$ cat src/rtl/classifier_seq_ctrl.sv
// Sequencer that loads features into a combinational classifier and captures its result.
// Optional cls_count output is compiled in when CLS_COUNT_EN is defined.
module classifier_seq_ctrl #(
    parameter int NUM_A         = 6,
    parameter int WIDTH_A       = 4,
    parameter int OUTWIDTH      = 19,
    parameter int SETTLE_CYCLES = 4
) (
    input  logic                       clk,
    input  logic                       rst,
    input  logic                       feat_valid,
    output logic                       feat_ready,
    input  logic [WIDTH_A-1:0]         feat_data,
    output logic [NUM_A*WIDTH_A-1:0]   dp_inp,
    input  logic [OUTWIDTH-1:0]        dp_out,
    output logic                       res_valid,
    input  logic                       res_ready,
    output logic [OUTWIDTH-1:0]        res_data,
    output logic                       busy
`ifdef CLS_COUNT_EN
    ,
    output logic [7:0]                 cls_count
`endif
);

    localparam int SW = (NUM_A > 1) ? $clog2(NUM_A) : 1;
    localparam logic [SW-1:0] LAST_SLOT = SW'(NUM_A - 1);
    localparam logic [7:0] CNT_INIT = 8'(SETTLE_CYCLES - 1);

    typedef enum logic [1:0] {
        LOAD,
        SETTLE,
        RESULT
    } state_e;

    state_e                     state_q, state_d;
    logic [SW-1:0]              slot_q, slot_d;
    logic [7:0]                 cnt_q, cnt_d;
    logic [NUM_A*WIDTH_A-1:0]   inp_q, inp_d;
    logic [OUTWIDTH-1:0]        res_q, res_d;
    logic                       vld_q, vld_d;
`ifdef CLS_COUNT_EN
    logic [7:0]                 num_q, num_d;
`endif

    always_comb begin
        state_d    = state_q;
        slot_d     = slot_q;
        cnt_d      = cnt_q;
        inp_d      = inp_q;
        res_d      = res_q;
        vld_d      = vld_q;
`ifdef CLS_COUNT_EN
        num_d      = num_q;
`endif
        feat_ready = (state_q == LOAD);
        busy       = (state_q != LOAD);

        unique case (state_q)
            LOAD: begin
                if (feat_valid) begin
                    for (int k = 0; k < NUM_A; k++) begin
                        if (slot_q == SW'(k)) begin
                            inp_d[k*WIDTH_A +: WIDTH_A] = feat_data;
                        end
                    end
                    if (slot_q == LAST_SLOT) begin
                        slot_d  = '0;
                        cnt_d   = CNT_INIT;
                        state_d = SETTLE;
                    end else begin
                        slot_d = slot_q + 1'b1;
                    end
                end
            end
            SETTLE: begin
                // Counter reaching zero marks the last settle edge: sample now.
                if (cnt_q == 8'd0) begin
                    res_d   = dp_out;
                    vld_d   = 1'b1;
                    state_d = RESULT;
                end else begin
                    cnt_d = cnt_q - 8'd1;
                end
            end
            RESULT: begin
                if (res_ready) begin
                    vld_d   = 1'b0;
                    state_d = LOAD;
`ifdef CLS_COUNT_EN
                    num_d   = num_q + 8'd1;
`endif
                end
            end
            default: begin
                state_d = LOAD;
            end
        endcase
    end

    always_ff @(posedge clk) begin
        if (rst) begin
            state_q <= LOAD;
            slot_q  <= '0;
            cnt_q   <= '0;
            inp_q   <= '0;
            res_q   <= '0;
            vld_q   <= 1'b0;
`ifdef CLS_COUNT_EN
            num_q   <= '0;
`endif
        end else begin
            state_q <= state_d;
            slot_q  <= slot_d;
            cnt_q   <= cnt_d;
            inp_q   <= inp_d;
            res_q   <= res_d;
            vld_q   <= vld_d;
`ifdef CLS_COUNT_EN
            num_q   <= num_d;
`endif
        end
    end

    assign dp_inp    = inp_q;
    assign res_data  = res_q;
    assign res_valid = vld_q;
`ifdef CLS_COUNT_EN
    assign cls_count = num_q;
`endif

endmodule

$ cat config.mk
export PLATFORM = ihp-sg13g2
export DESIGN_NAME = classifier_seq_ctrl
export DESIGN_NICKNAME = d
export VERILOG_FILES = /design/src/rtl/classifier_seq_ctrl.sv
export SDC_FILE = /design/constraint.sdc
export NUM_CORES = 1
export LEC_CHECK = 0
export ABC_CLOCK_PERIOD_IN_PS = 1600
export BUFFER_PORTS_ARGS = -buffer_cell sg13g2_buf_2
export CORE_UTILIZATION = 58
export DETAILED_ROUTE_END_ITERATION = 12
export PLACE_DENSITY = 0.9
export SLEW_MARGIN = 20
export SYNTH_ARGS = -nofsm -noshare
export SYNTH_HDL_FRONTEND = slang
export SYNTH_SLANG_ARGS = --single-unit
$ cat constraint.sdc
create_clock -name clk -period 1.6 [get_ports clk]
set_input_delay 0 -clock clk [delete_from_list [all_inputs] [get_ports clk]]
set_output_delay 0 -clock clk [all_outputs]
set_load 0.005 [all_outputs]
**Yosys cells after proc, flatten, opt, wreduce, memory -nomap -nowiden**

Cells that the tools add are included.

- Flip-flop bits (word level): 57

- Add/subtract/negate cells: 2
- Equality and inequality tests: 12
- Muxes and demuxes: 13
- Reduce and logical (&&, ||, !) cells: 17

Operators with widths:

| cell | number |
|---|---|
| two-way mux 8 bit | 3 |
| AND reduction 3 bit | 7 |
| one-hot mux 8 bit (2 select lines) | 1 |
| logical NOT 8 bit | 1 |
| two-way mux 2 bit | 4 |
| inequality test 2 bit (second input constant) | 4 |
| AND reduction 4 bit | 2 |
| subtractor 8 x 1 -> 8 bit (second input constant) | 1 |
| equality test 3 x 2 -> 1 bit (second input constant) | 2 |
| equality test 3 bit (second input constant) | 2 |
| one-hot mux 2 bit (3 select lines) | 1 |
| nonzero test 2 bit | 3 |
| AND reduction 2 bit | 2 |
| adder 3 x 1 -> 3 bit (second input constant) | 1 |
| equality test 3 x 1 -> 1 bit (second input constant) | 1 |
| logical NOT 3 bit | 1 |
| two-way mux 3 bit | 1 |
| equality test 2 x 1 -> 1 bit (second input constant) | 1 |
| equality test 2 bit (second input constant) | 1 |
| logical NOT 2 bit | 1 |
| two-way mux 1 bit | 2 |
| inequality test 2 x 1 -> 1 bit (second input constant) | 1 |
| one-hot mux 1 bit (2 select lines) | 1 |

**Depth between registers and ports, before layout**

Gate-level depths: netlist of the first run.

- Depth in word-level cells: 4
- Depth in mapped cells: 7

**Least setup slack after synthesis of the first run**

No wires, ideal clock.

- Path kind: reg-to-reg
- From: reg cnt_q[0]
- To: reg res_q[11], in the netlist res_data[11]
- Library setup time: 0.127 ns
- Data arrival time: 0.944 ns
- Data required time: 1.473 ns
- Path slack: 0.529 ns
- Stages on the path, launching flop included: 6
- Period minus slack after synthesis: 1.071 ns
- Cell sequence: dfrbpq_1 or4_1 nor3_2 buf_8 nand2_2 a21oi_2

- Longest elaborated chain between the ends: 2

Ends and longest elaborated chain:

| element | line | text |
|---|---|---|
| start, declared | 38 | `logic [7:0] cnt_q, cnt_d;` |
| start signal, assigned | 115 | `cnt_q <= cnt_d;` |
| logical NOT 8 bit | 78 | `if (cnt_q == 8'd0) begin` |
| AND reduction 2 bit (no line) | n/a |  |
| end signal, assigned | 117 | `res_q <= res_d;` |
| end, declared | 40 | `logic [OUTWIDTH-1:0] res_q, res_d;` |

No other way between the ends.
A chain may end at the register's enable or synchronous reset.

**Worst setup path in the final report of the first run**

- From: reg cnt_q[0]
- To: reg res_q[9], in the netlist res_data[9]

The elaborated chain is that of the path after synthesis.

==> flow_metrics.py, run 1 <==
metrics = {
    "setup_path": {
        "worst_setup_path_end_kind": "flop",
        "crit_buf_inv": 2,
        "cp_max_fo": 8,
        "cp.required_ns": 1.81,
        "cp_cell_sequence": "nor4_2, nand3_1, buf_2, nand2_1, a21oi_2, dlygate4sd3_1",
        "crit_family": "simple AND/OR/NAND/NOR gates",
        "cp_slowest_cell": "dlygate4sd3_1",
        "arrival_ns": 1.64,
        "crit_type": "flop to flop",
        "cpPeakStageDelay_ns": 0.37,
        "worst_setup_path_start_kind": "flop",
    },
    "timing": {
        "worstMarginPinSlew_ns": 0.371,
        "rsz0062_at_grt": "no",
        "layout_setup_ws_ns": 0.174,
        "skew_ns": 0.00452,
        "timing.final.max_slew_violations": 0,
        "fin_crit_sh": 0.891,
        "drv_fanout": 1,
        "fin_crit_ns": 1.43,
        "fmax_mhz": 701,
        "finalHoldViolCount": 0,
        "setup_tns_ns": 0,
        "setup_viol": 0,
        "max_slew_margin": 0.852,
    },
    "yosys": {
        "yosys_register_bits": 57,
        "syn_avg_cell_area_um2": 17.8,
        "yosysUniqueCellTypes": 31,
        "yosys_warnings": 1,
        "synth_cells": 275,
        "yosysSeqAreaShare": 0.570,
        "synthesis.area_mm2": 0.00490,
    },
    "clock_tree": {
        "cts.clk_slew.worst_paths_ns": 0.03,
        "clk_latency_ns": 0.33,
        "cts_tree": "done",
        "cts-root-buf": "buf_4",
        "clock_sinks": 57,
        "post_cts_resized": 0,
        "clock_path_buffers": 2,
        "ctsHtreeMaxLevel": 4,
        "cts_buffers": 17,
    },
    "pwr": {
        "clkPwrFrac": 0.360,
        "p_leak_nw": 127,
        "power.switching_w": 0.000530,
        "swShare": 0.159,
        "power_frac_comb": 0.050,
        "internal_power_w": 0.00280,
        "ir_drop_uv": 3200,
        "pwr-share-seq": 0.590,
        "powerDensity_mw_per_mm2": 486,
    },
    "floorplan": {
        "start_util": 0.618,
        "rows": 23,
        "nWellTaps": 0,
        "die-area_mm2": 0.0161,
        "die_w_um": 127,
        "ios": 73,
        "chipHeight_um": 127,
        "coreArea_mm2": 0.00793,
    },
    "global_route": {
        "grt_pass1_wl_mm": 19.0,
        "grt_overflow": 0,
        "antenna_found_initial": 0,
        "grt_max_degree": 17,
        "grt_usage": 0.109,
        "grt_pass1_vias": 2668,
    },
    "outcome": {
        "outcome": "finished, violations left",
        "violations": "fanout limit",
    },
    "finish": {
        "multiInputGateArea_mm2": 0.00194,
        "nNetsFinal": 483,
        "seq_area_mm2": 0.00279,
        "antenna_cells": 0,
        "mostFrequentLayoutCell": "buf_2",
        "fillers": 242,
        "drive_gt1_frac": 0.254,
        "most-common-layout-cells": "73 x buf_2, 57 x dfrbpq_1, 57 x tiehi, 52 x nand2_1, 31 x a21oi_1",
        "area.growth.synth_to_final_pct": 40.0,
    },
    "routing": {
        "drtIter0Drc": 207,
        "dr_total_vias": 2685,
        "wl_per_cell_um": 26.8,
        "dr.pass1.iters": 4,
        "postRouteAntennaNets": 0,
        "totalWireLength_mm": 12.3,
        "post-route-drc-count": 0,
        "via_per_inst": 5.82,
    },
    "placement": {
        "dp_hpwl_mm": 7.24,
        "io_buffers": 72,
        "place_congestion": 0.538,
        "place_ws_ns": 0.297,
    },
    "job": {
        "maxCapViolations": 0,
    },
    "min_path": {
        "holdCritPathClass": "input pin to flop",
    },
}
cell usage after synthesis:
library cell | n | share of area
nor4_2 | 4 | 0.018
nand2b_1 | 18 | 0.033
nor3_2 | 1 | 0.0033
nand2_1 | 52 | 0.077
nor3_1 | 4 | 0.0074
buf_4 | 1 | 0.0030
buf_1 | 10 | 0.015
a21oi_2 | 10 | 0.030
and3_1 | 1 | 0.0026
nand3_1 | 5 | 0.0093
inv_1 | 7 | 0.0078
xor2_1 | 1 | 0.0030
a221oi_1 | 1 | 0.0030
o21ai_1 | 12 | 0.022
and2_1 | 10 | 0.019
or4_1 | 2 | 0.0059
inv_4 | 1 | 0.0022
nand4_1 | 4 | 0.0089
tiehi | 1 | 0.0015
a21oi_1 | 31 | 0.057
nand2_2 | 10 | 0.022
mux2_1 | 8 | 0.030
or2_1 | 2 | 0.0037
nor2b_1 | 6 | 0.011
nor2_1 | 8 | 0.012
dfrbpq_1 | 57 | 0.57
and4_1 | 1 | 0.0030
nor4_1 | 3 | 0.0067
a21o_1 | 2 | 0.0052
buf_8 | 1 | 0.0048
nand2b_2 | 1 | 0.0030
through the flow:
step | utilization | hold slack (ns) | total power, W | area (um2) | std cells
final | 0.865 | 0.207 | 0.00333 | 6860 | 461
after detailed placement | 0.752 | 0.149 | 0.00210 | 5960 | 407
after floorplan | - | 0.0992 | 0.00205 | 5300 | 331
after global routing | 0.865 | 0.192 | 0.00342 | 6860 | 461
after global placement | 0.752 | 0.144 | 0.00210 | 5960 | 407
after CTS | 0.862 | 0.197 | 0.00332 | 6830 | 458
path summary, 6_finish.rpt:
path | cells past startpoint | endpoint | slack, ns | start
worst min register to register | 2 | dp_inp[2] | 0.30 | dp_inp[2]
worst max register to register | 6 | res_data[9] | 0.17 | cnt_q[0]
worst max-delay path | 6 | res_data[9] | 0.17 | cnt_q[0]
worst min-delay path | 4 | res_data[9] | 0.21 | dp_out[9]
timing repair:
| item | 4_1_cts | 5_1_grt |
|---|---|---|
| setup endpoints to repair | 0 | 1 |
| setup buffers | 0 | 3 |
| hold buffers | 27 | 0 |
| endpoints found under the hold margin | 47 | 0 |
per-layer routing:
layer / part of all wire / track usage / vias up / routed length [um]
Metal5: 0.0011 / 0 / - / 13
Metal4: 0.072 / 0.00561 / 5 / 893
Metal3: 0.41 / 0.157 / 139 / 5060
Metal2: 0.52 / 0.292 / 1254 / 6380
Metal1: - / - / 1287 / -
sequential cells by signal (all words and copies together), names as in the netlist:
| name | cells |
|---|---|
| res_valid | 1 |
| res_data | 19 |
| slot_q | 3 |
| dp_inp | 24 |
| state_q | 2 |
| cnt_q | 8 |
worst reg2reg max path, stage by stage, from the launching register on:
cell and delay, ns:
dfrbpq_1 0.25, nor4_2 0.32, nand3_1 0.13, buf_2 0.13
nand2_1 0.06, a21oi_2 0.06, dlygate4sd3_1 0.37
logic make-up after synthesis:
logic type,after synthesis,synth area share
muxes,8,0.0296
xor gates and xnor gates,1,0.00296
and+or+nand+nor,132,0.246
other,1,0.00148
AOI/OAI and AO/OA,56,0.117
buffers and inverters,20,0.0326
DFF,57,0.570
area by class of cell:
type | count | area share
Timing Repair Buffer | 118 | 0.180
Multi-Input combinational cell | 197 | 0.283
Sequential cell | 57 | 0.407
Tie cell | 57 | 0.0603
Inverter | 8 | 0.00714
Clock buffer | 17 | 0.0572
Clock inverter | 7 | 0.00556
power by group through the flow:
| stage | clock (W) | sequential (W) | combinational (W) |
|---|---|---|---|
| after floorplan | 0 | 0.00198 | 0.0000661 |
| after global placement | 0 | 0.00198 | 0.000115 |
| after CTS | 0.00120 | 0.00196 | 0.000155 |
| after global routing | 0.00128 | 0.00196 | 0.000182 |
| final | 0.00120 | 0.00196 | 0.000168 |
| after detailed placement | 0 | 0.00198 | 0.000118 |
Power figures use the tool's default switching activity.
==> run 2, diff against run 1 <==
--- a/config.mk
+++ b/config.mk
@@ -5,11 +5,12 @@
 export SDC_FILE = /design/constraint.sdc
 export NUM_CORES = 1
 export LEC_CHECK = 0
+export ABC_AREA = 1
 export ABC_CLOCK_PERIOD_IN_PS = 1600
 export BUFFER_PORTS_ARGS = -buffer_cell sg13g2_buf_2
 export CORE_UTILIZATION = 58
 export DETAILED_ROUTE_END_ITERATION = 12
-export PLACE_DENSITY = 0.9
+export PLACE_DENSITY = 0.89
 export SLEW_MARGIN = 20
 export SYNTH_ARGS = -nofsm -noshare
 export SYNTH_HDL_FRONTEND = slang
==> flow_metrics.py, run 2 <==
metrics = {
    "timing": {
        "rsz0062_at_grt": "no",
        "fin_crit_ns": 1.47,
        "setup_viol": 0,
        "whs_ns": 0.220,
        "drv_fanout": 1,
        "fin_crit_sh": 0.921,
        "setup_tns_ns": 0,
        "skew_ns": 0.00602,
        "max_slew_margin": 0.864,
        "timing.final.max_slew_violations": 0,
        "fmax_mhz": 678,
        "finalHoldViolCount": 0,
        "worstMarginPinSlew_ns": 0.342,
    },
    "placement": {
        "dp_hpwl_mm": 7.65,
        "placed_cell_area_mm2": 0.00592,
        "io_buffers": 72,
        "place_congestion": 0.474,
    },
    "finish": {
        "mostFrequentLayoutCell": "buf_2",
        "fillers": 265,
        "utilization": 0.851,
        "most-common-layout-cells": "73 x buf_2, 57 x dfrbpq_1, 57 x tiehi, 47 x inv_1, 37 x nor2_1",
        "finalInstanceArea_mm2": 0.00679,
        "drive_gt1_frac": 0.257,
        "area.growth.synth_to_final_pct": 38.0,
        "nNetsFinal": 500,
        "largest_reg_flops": 24,
        "antenna_cells": 0,
    },
    "yosys": {
        "yosys_most_used_dff": "dfrbpq_1",
        "yosysUniqueCellTypes": 24,
        "yosysTopAreaCell": "dfrbpq_1",
        "yosys-top-cells-area": "dfrbpq_1 57%, a21oi_1 5.9%, nor2_1 5.5%",
        "yosys_warnings": 1,
        "syn_avg_cell_area_um2": 16.6,
        "synth_commonest_cells": "57 x dfrbpq_1, 40 x inv_1, 37 x nor2_1",
        "synthesis.area_mm2": 0.00492,
        "synth_cells": 297,
        "yosysSeqAreaShare": 0.568,
        "synth.top_cell.area_share": 0.568,
        "yosys_register_bits": 57,
        "yosysMostFrequentCell": "dfrbpq_1",
    },
    "routing": {
        "drtIter0Drc": 133,
        "metal4WireLength_um": 630,
        "totalWireLength_mm": 11.2,
        "dr_total_vias": 2589,
        "post-route-drc-count": 0,
        "dr.pass1.iters": 4,
        "wl_metal2_mm": 6.79,
        "wl_per_cell_um": 23.4,
        "dr_wl_metal3_mm": 3.78,
        "via_per_inst": 5.42,
        "postRouteAntennaNets": 0,
    },
    "clock_tree": {
        "cts_tree": "done",
        "cts-root-buf": "buf_4",
        "clock_sinks": 57,
        "clk_latency_ns": 0.33,
        "ctsHtreeMaxLevel": 4,
        "cts_buffers": 17,
        "cts.clk_slew.worst_paths_ns": 0.03,
        "postCtsSetupBuffers": 0,
        "clock_path_buffers": 2,
    },
    "pwr": {
        "power.total_w": 0.00333,
        "ir_drop_uv": 3730,
        "powerDensity_mw_per_mm2": 491,
        "p_leak_nw": 134,
    },
    "global_route": {
        "grt_overflow": 0,
        "grt_usage": 0.102,
        "grt_max_degree": 17,
        "antenna_found_initial": 0,
        "grt_pass1_vias": 2585,
        "grt_pass1_wl_mm": 17.7,
    },
    "floorplan": {
        "chipHeight_um": 127,
        "coreArea_mm2": 0.00797,
        "ios": 73,
        "nWellTaps": 0,
        "die-area_mm2": 0.0161,
        "rows": 23,
        "die_w_um": 127,
        "start_util": 0.617,
    },
    "min_path": {
        "holdCritPathClass": "input pin to flop",
        "holdPathEnd": "slot_q[2]",
        "holdCritStartpoint": "rst",
        "holdPathStages": 3,
    },
    "setup_path": {
        "cp.required_ns": 1.79,
        "rrSetupSlack_ns": 0.13,
        "worst_setup_path_end_kind": "flop",
        "cp_max_fo": 8,
        "worst_setup_path_start_kind": "flop",
        "timing.rr.end": "res_data[3]",
        "crit_type": "flop to flop",
        "arrival_ns": 1.66,
        "reg2reg_depth": 9,
        "timing.rr.start": "cnt_q[0]",
    },
    "outcome": {
        "violations": "fanout limit",
        "outcome": "finished, violations left",
    },
    "job": {
        "maxCapViolations": 0,
    },
}
## run 2: changes by cell type after synthesis, sizes merged, moves of 16 or more
cell | previous run | this run
nor2 | 8 | 52
nand2 | 62 | 24
inv | 8 | 41
nand2b | 19 | 0
nor3 | 5 | 21
o21ai | 12 | 28
## run 2: what timing repair did
item | CTS | global route
endpoints found under the setup margin | 0 | 4
hold buffers | 26 | 0
hold endpoints to repair | 49 | 0
resized for setup | 0 | 3
## run 2: how the worst max path moves through the flow
stage                     startpoint      endpoint
after floorplan             cnt_q[0]  res_data[13]
after global placement      cnt_q[0]  res_data[16]
after detailed placement    cnt_q[0]  res_data[18]
after CTS                   cnt_q[0]  res_data[18]
after global routing      state_q[1]     dp_inp[2]
final                       cnt_q[0]   res_data[3]
## run 2: critical path, cell delays in order (launching register included)
cell      delay [ns]
dfrbpq_1        0.21
nor2_2          0.12
nand4_1         0.21
nor3_2          0.18
nand3_1         0.12
buf_4           0.14
inv_8           0.04
buf_1           0.13
nor2_1          0.09
nor3_2          0.10
## run 2: cells by family (layout without fill, tap and decap cells)
logic type / after synthesis / in the layout / synth area share
AOI/OAI and AO/OA: 60 / 60 / 0.111
xor gates and xnor gates: 1 / 1 / 0.00295
buffers and inverters: 56 / 181 / 0.0871
DFF: 57 / 57 / 0.568
other: 1 / 57 / 0.00148
and+or+nand+nor: 122 / 122 / 0.230
## run 2: metal layers
metal | part of all wire | track usage
Metal4 | 0.056 | 0.00383
Metal2 | 0.61 | 0.301
Metal5 | 0.0012 | 0
Metal3 | 0.34 | 0.124
## run 2: through the flow
| step | std cells | worst slack, ns |
|---|---|---|
| floorplan | 353 | 0.531 |
| global placement | 428 | 0.278 |
| detailed placement | 428 | 0.185 |
| CTS | 478 | 0.176 |
| global route | 478 | 0.0273 |
| finish | 478 | 0.126 |
## run 2: report_power, final
part           switching (W)  total [W]  internal [W]
Combinational      0.0000908   0.000172     0.0000809
Sequential         0.0000102    0.00197       0.00196
Clock               0.000422    0.00119      0.000764
Total               0.000523    0.00333       0.00281
## run 2: area by class of cell
cell class                 instances  area (um2)  share of cell area
clock buffer                      17         392              0.0578
multi-input combinational        183        1700               0.250
timing repair buffer             116        1220               0.179
inverter                          41         236              0.0348
clock inverter                     7        38.1             0.00561
sequential                        57        2790               0.411
tie                               57         414              0.0610
==> run 3, diff against run 2 <==
--- a/config.mk
+++ b/config.mk
@@ -10,7 +10,7 @@
 export BUFFER_PORTS_ARGS = -buffer_cell sg13g2_buf_2
 export CORE_UTILIZATION = 58
 export DETAILED_ROUTE_END_ITERATION = 12
-export PLACE_DENSITY = 0.89
+export PLACE_DENSITY = 0.85
 export SLEW_MARGIN = 20
 export SYNTH_ARGS = -nofsm -noshare
 export SYNTH_HDL_FRONTEND = slang
==> constraint.sdc (replaced) <==
create_clock -name clk -period 1.6 [get_ports clk]
set_input_delay 0.16 -clock clk [delete_from_list [all_inputs] [get_ports clk]]
set_output_delay 0.16 -clock clk [all_outputs]
set_load 0.005 [all_outputs]
==> flow_metrics.py, run 3 (synthesized netlist as in run 2, its figures left out) <==
metrics = {
    "routing": {
        "post-route-drc-count": 0,
        "wl_per_cell_um": 20.4,
        "totalWireLength_mm": 9.37,
        "dr_total_vias": 2304,
        "via_per_inst": 5.01,
        "metal4WireLength_um": 242,
        "drtIter0Drc": 82,
        "postRouteAntennaNets": 0,
        "dr_wl_metal3_mm": 3.56,
        "wl_metal2_mm": 5.56,
        "dr.pass1.iters": 4,
    },
    "finish": {
        "utilization": 0.809,
        "most-common-layout-cells": "74 x buf_2, 57 x dfrbpq_1, 57 x tiehi, 47 x inv_1, 37 x nor2_1",
        "area.growth.synth_to_final_pct": 31.2,
        "antenna_cells": 0,
        "largest_reg_flops": 24,
        "drive_gt1_frac": 0.265,
        "nNetsFinal": 482,
        "mostFrequentLayoutCell": "buf_2",
        "fillers": 342,
    },
    "global_route": {
        "grt_max_degree": 17,
        "grt_overflow": 0,
        "grt_usage": 0.0856,
        "grt_pass1_wl_mm": 14.8,
        "grt_pass1_vias": 2297,
        "antenna_found_initial": 0,
    },
    "clock_tree": {
        "clk_latency_ns": 0.33,
        "cts-root-buf": "buf_4",
        "ctsHtreeMaxLevel": 4,
        "clock_sinks": 57,
        "cts_tree": "done",
        "postCtsSetupBuffers": 0,
        "cts_buffers": 17,
        "cts.clk_slew.worst_paths_ns": 0.03,
        "clock_path_buffers": 2,
    },
    "pwr": {
        "power.switching_w": 0.000511,
        "swShare": 0.155,
        "internal_power_w": 0.00278,
        "clkPwrFrac": 0.359,
        "ir_drop_uv": 4350,
        "p_leak_nw": 137,
        "pwr-share-seq": 0.599,
        "powerDensity_mw_per_mm2": 511,
        "power_frac_comb": 0.041,
    },
    "timing": {
        "max_slew_margin": 0.844,
        "setup_viol": 0,
        "timing.final.max_slew_violations": 0,
        "worstMarginPinSlew_ns": 0.392,
        "rsz0062_at_grt": "no",
        "finalHoldViolCount": 0,
        "whs_ns": 0.0241,
        "skew_ns": 0.00181,
        "fmax_mhz": 695,
        "fin_crit_ns": 1.44,
        "setup_tns_ns": 0,
        "fin_crit_sh": 0.899,
        "drv_fanout": 1,
    },
    "setup_path": {
        "cpPeakStageDelay_ns": 0.20,
        "cp_cell_sequence": "nor2_2, nand4_1, nor3_2, nand3_1, buf_2, inv_8, buf_1, nor2_1, nor3_1",
        "worst_setup_path_end_kind": "flop",
        "crit_type": "flop to flop",
        "cp_max_fo": 8,
        "worst_setup_path_start_kind": "flop",
        "arrival_ns": 1.62,
        "cp_slowest_cell": "dfrbpq_1",
        "cp.required_ns": 1.79,
    },
    "floorplan": {
        "rows": 23,
        "nWellTaps": 0,
        "die_w_um": 127,
        "die-area_mm2": 0.0161,
        "coreArea_mm2": 0.00797,
        "ios": 73,
        "start_util": 0.617,
        "chipHeight_um": 127,
    },
    "placement": {
        "dp_hpwl_mm": 7.18,
        "place_congestion": 0.485,
        "io_buffers": 72,
    },
    "min_path": {
        "holdCritPathClass": "input pin to flop",
    },
    "outcome": {
        "violations": "fanout limit",
        "outcome": "finished, violations left",
    },
    "job": {
        "maxCapViolations": 0,
    },
}
==> run 3: power by group through the flow <==
stage | Sequential, W | Clock (W) | Combinational (W)
after floorplan | 0.00199 | 0 | 0.0000638
after global placement | 0.00199 | 0 | 0.000122
after detailed placement | 0.00199 | 0 | 0.000125
after CTS | 0.00197 | 0.00120 | 0.000128
after global routing | 0.00197 | 0.00127 | 0.000153
final | 0.00197 | 0.00118 | 0.000136
==> run 3: final timing paths <==
path / depth (start not counted) / slack (ns) / endpoint / startpoint
setup reg to reg: 9 / 0.16 / res_data[2] / cnt_q[0]
setup / recovery: 9 / 0.16 / res_data[2] / cnt_q[0]
hold / removal: 3 / 0.02 / res_data[6] / dp_out[6]
hold reg to reg: 2 / 0.28 / dp_inp[9] / dp_inp[9]
==> run 3: per-layer routing <==
metal / global-route usage / part of all wire / up-vias
Metal1: - / - / 1269
Metal2: 0.241 / 0.59 / 987
Metal3: 0.117 / 0.38 / 48
Metal4: 0 / 0.026 / 0
Metal5: 0 / 0 / -
==> run 3: what timing repair did <==
action                                  in CTS  in global routing
hold buffers                                 1                  4
endpoints found under the setup margin       0                  2
hold endpoints to repair                     1                  4
resized for setup                            0                  1
==> run 3: critical path: cells and delay by family, from the launching register on <==
family	cells	cell delay, ns
and+or+nand+nor	6	0.72
DFF	1	0.20
buffers and inverters	3	0.36
==> run 3: through the flow <==
stage / total power [W] / worst slack [ns] / instances / area, um2
after global placement: 0.00211 / 0.279 / 431 / 5940
after CTS: 0.00330 / 0.187 / 456 / 6380
after detailed placement: 0.00212 / 0.203 / 431 / 5940
after floorplan: 0.00206 / 0.531 / 353 / 5320
after global routing: 0.00340 / 0.00702 / 460 / 6450
final: 0.00329 / 0.161 / 460 / 6450
==> run 3: cell type report <==
cell class	instances	area, um2	area share
tie cells	57	414	0.0641
repair buffers	98	891	0.138
clock inverters	7	38.1	0.00591
multi-input cells	183	1690	0.262
flip-flops and latches	57	2790	0.433
clock buffers	17	392	0.0607
inverters	41	236	0.0366
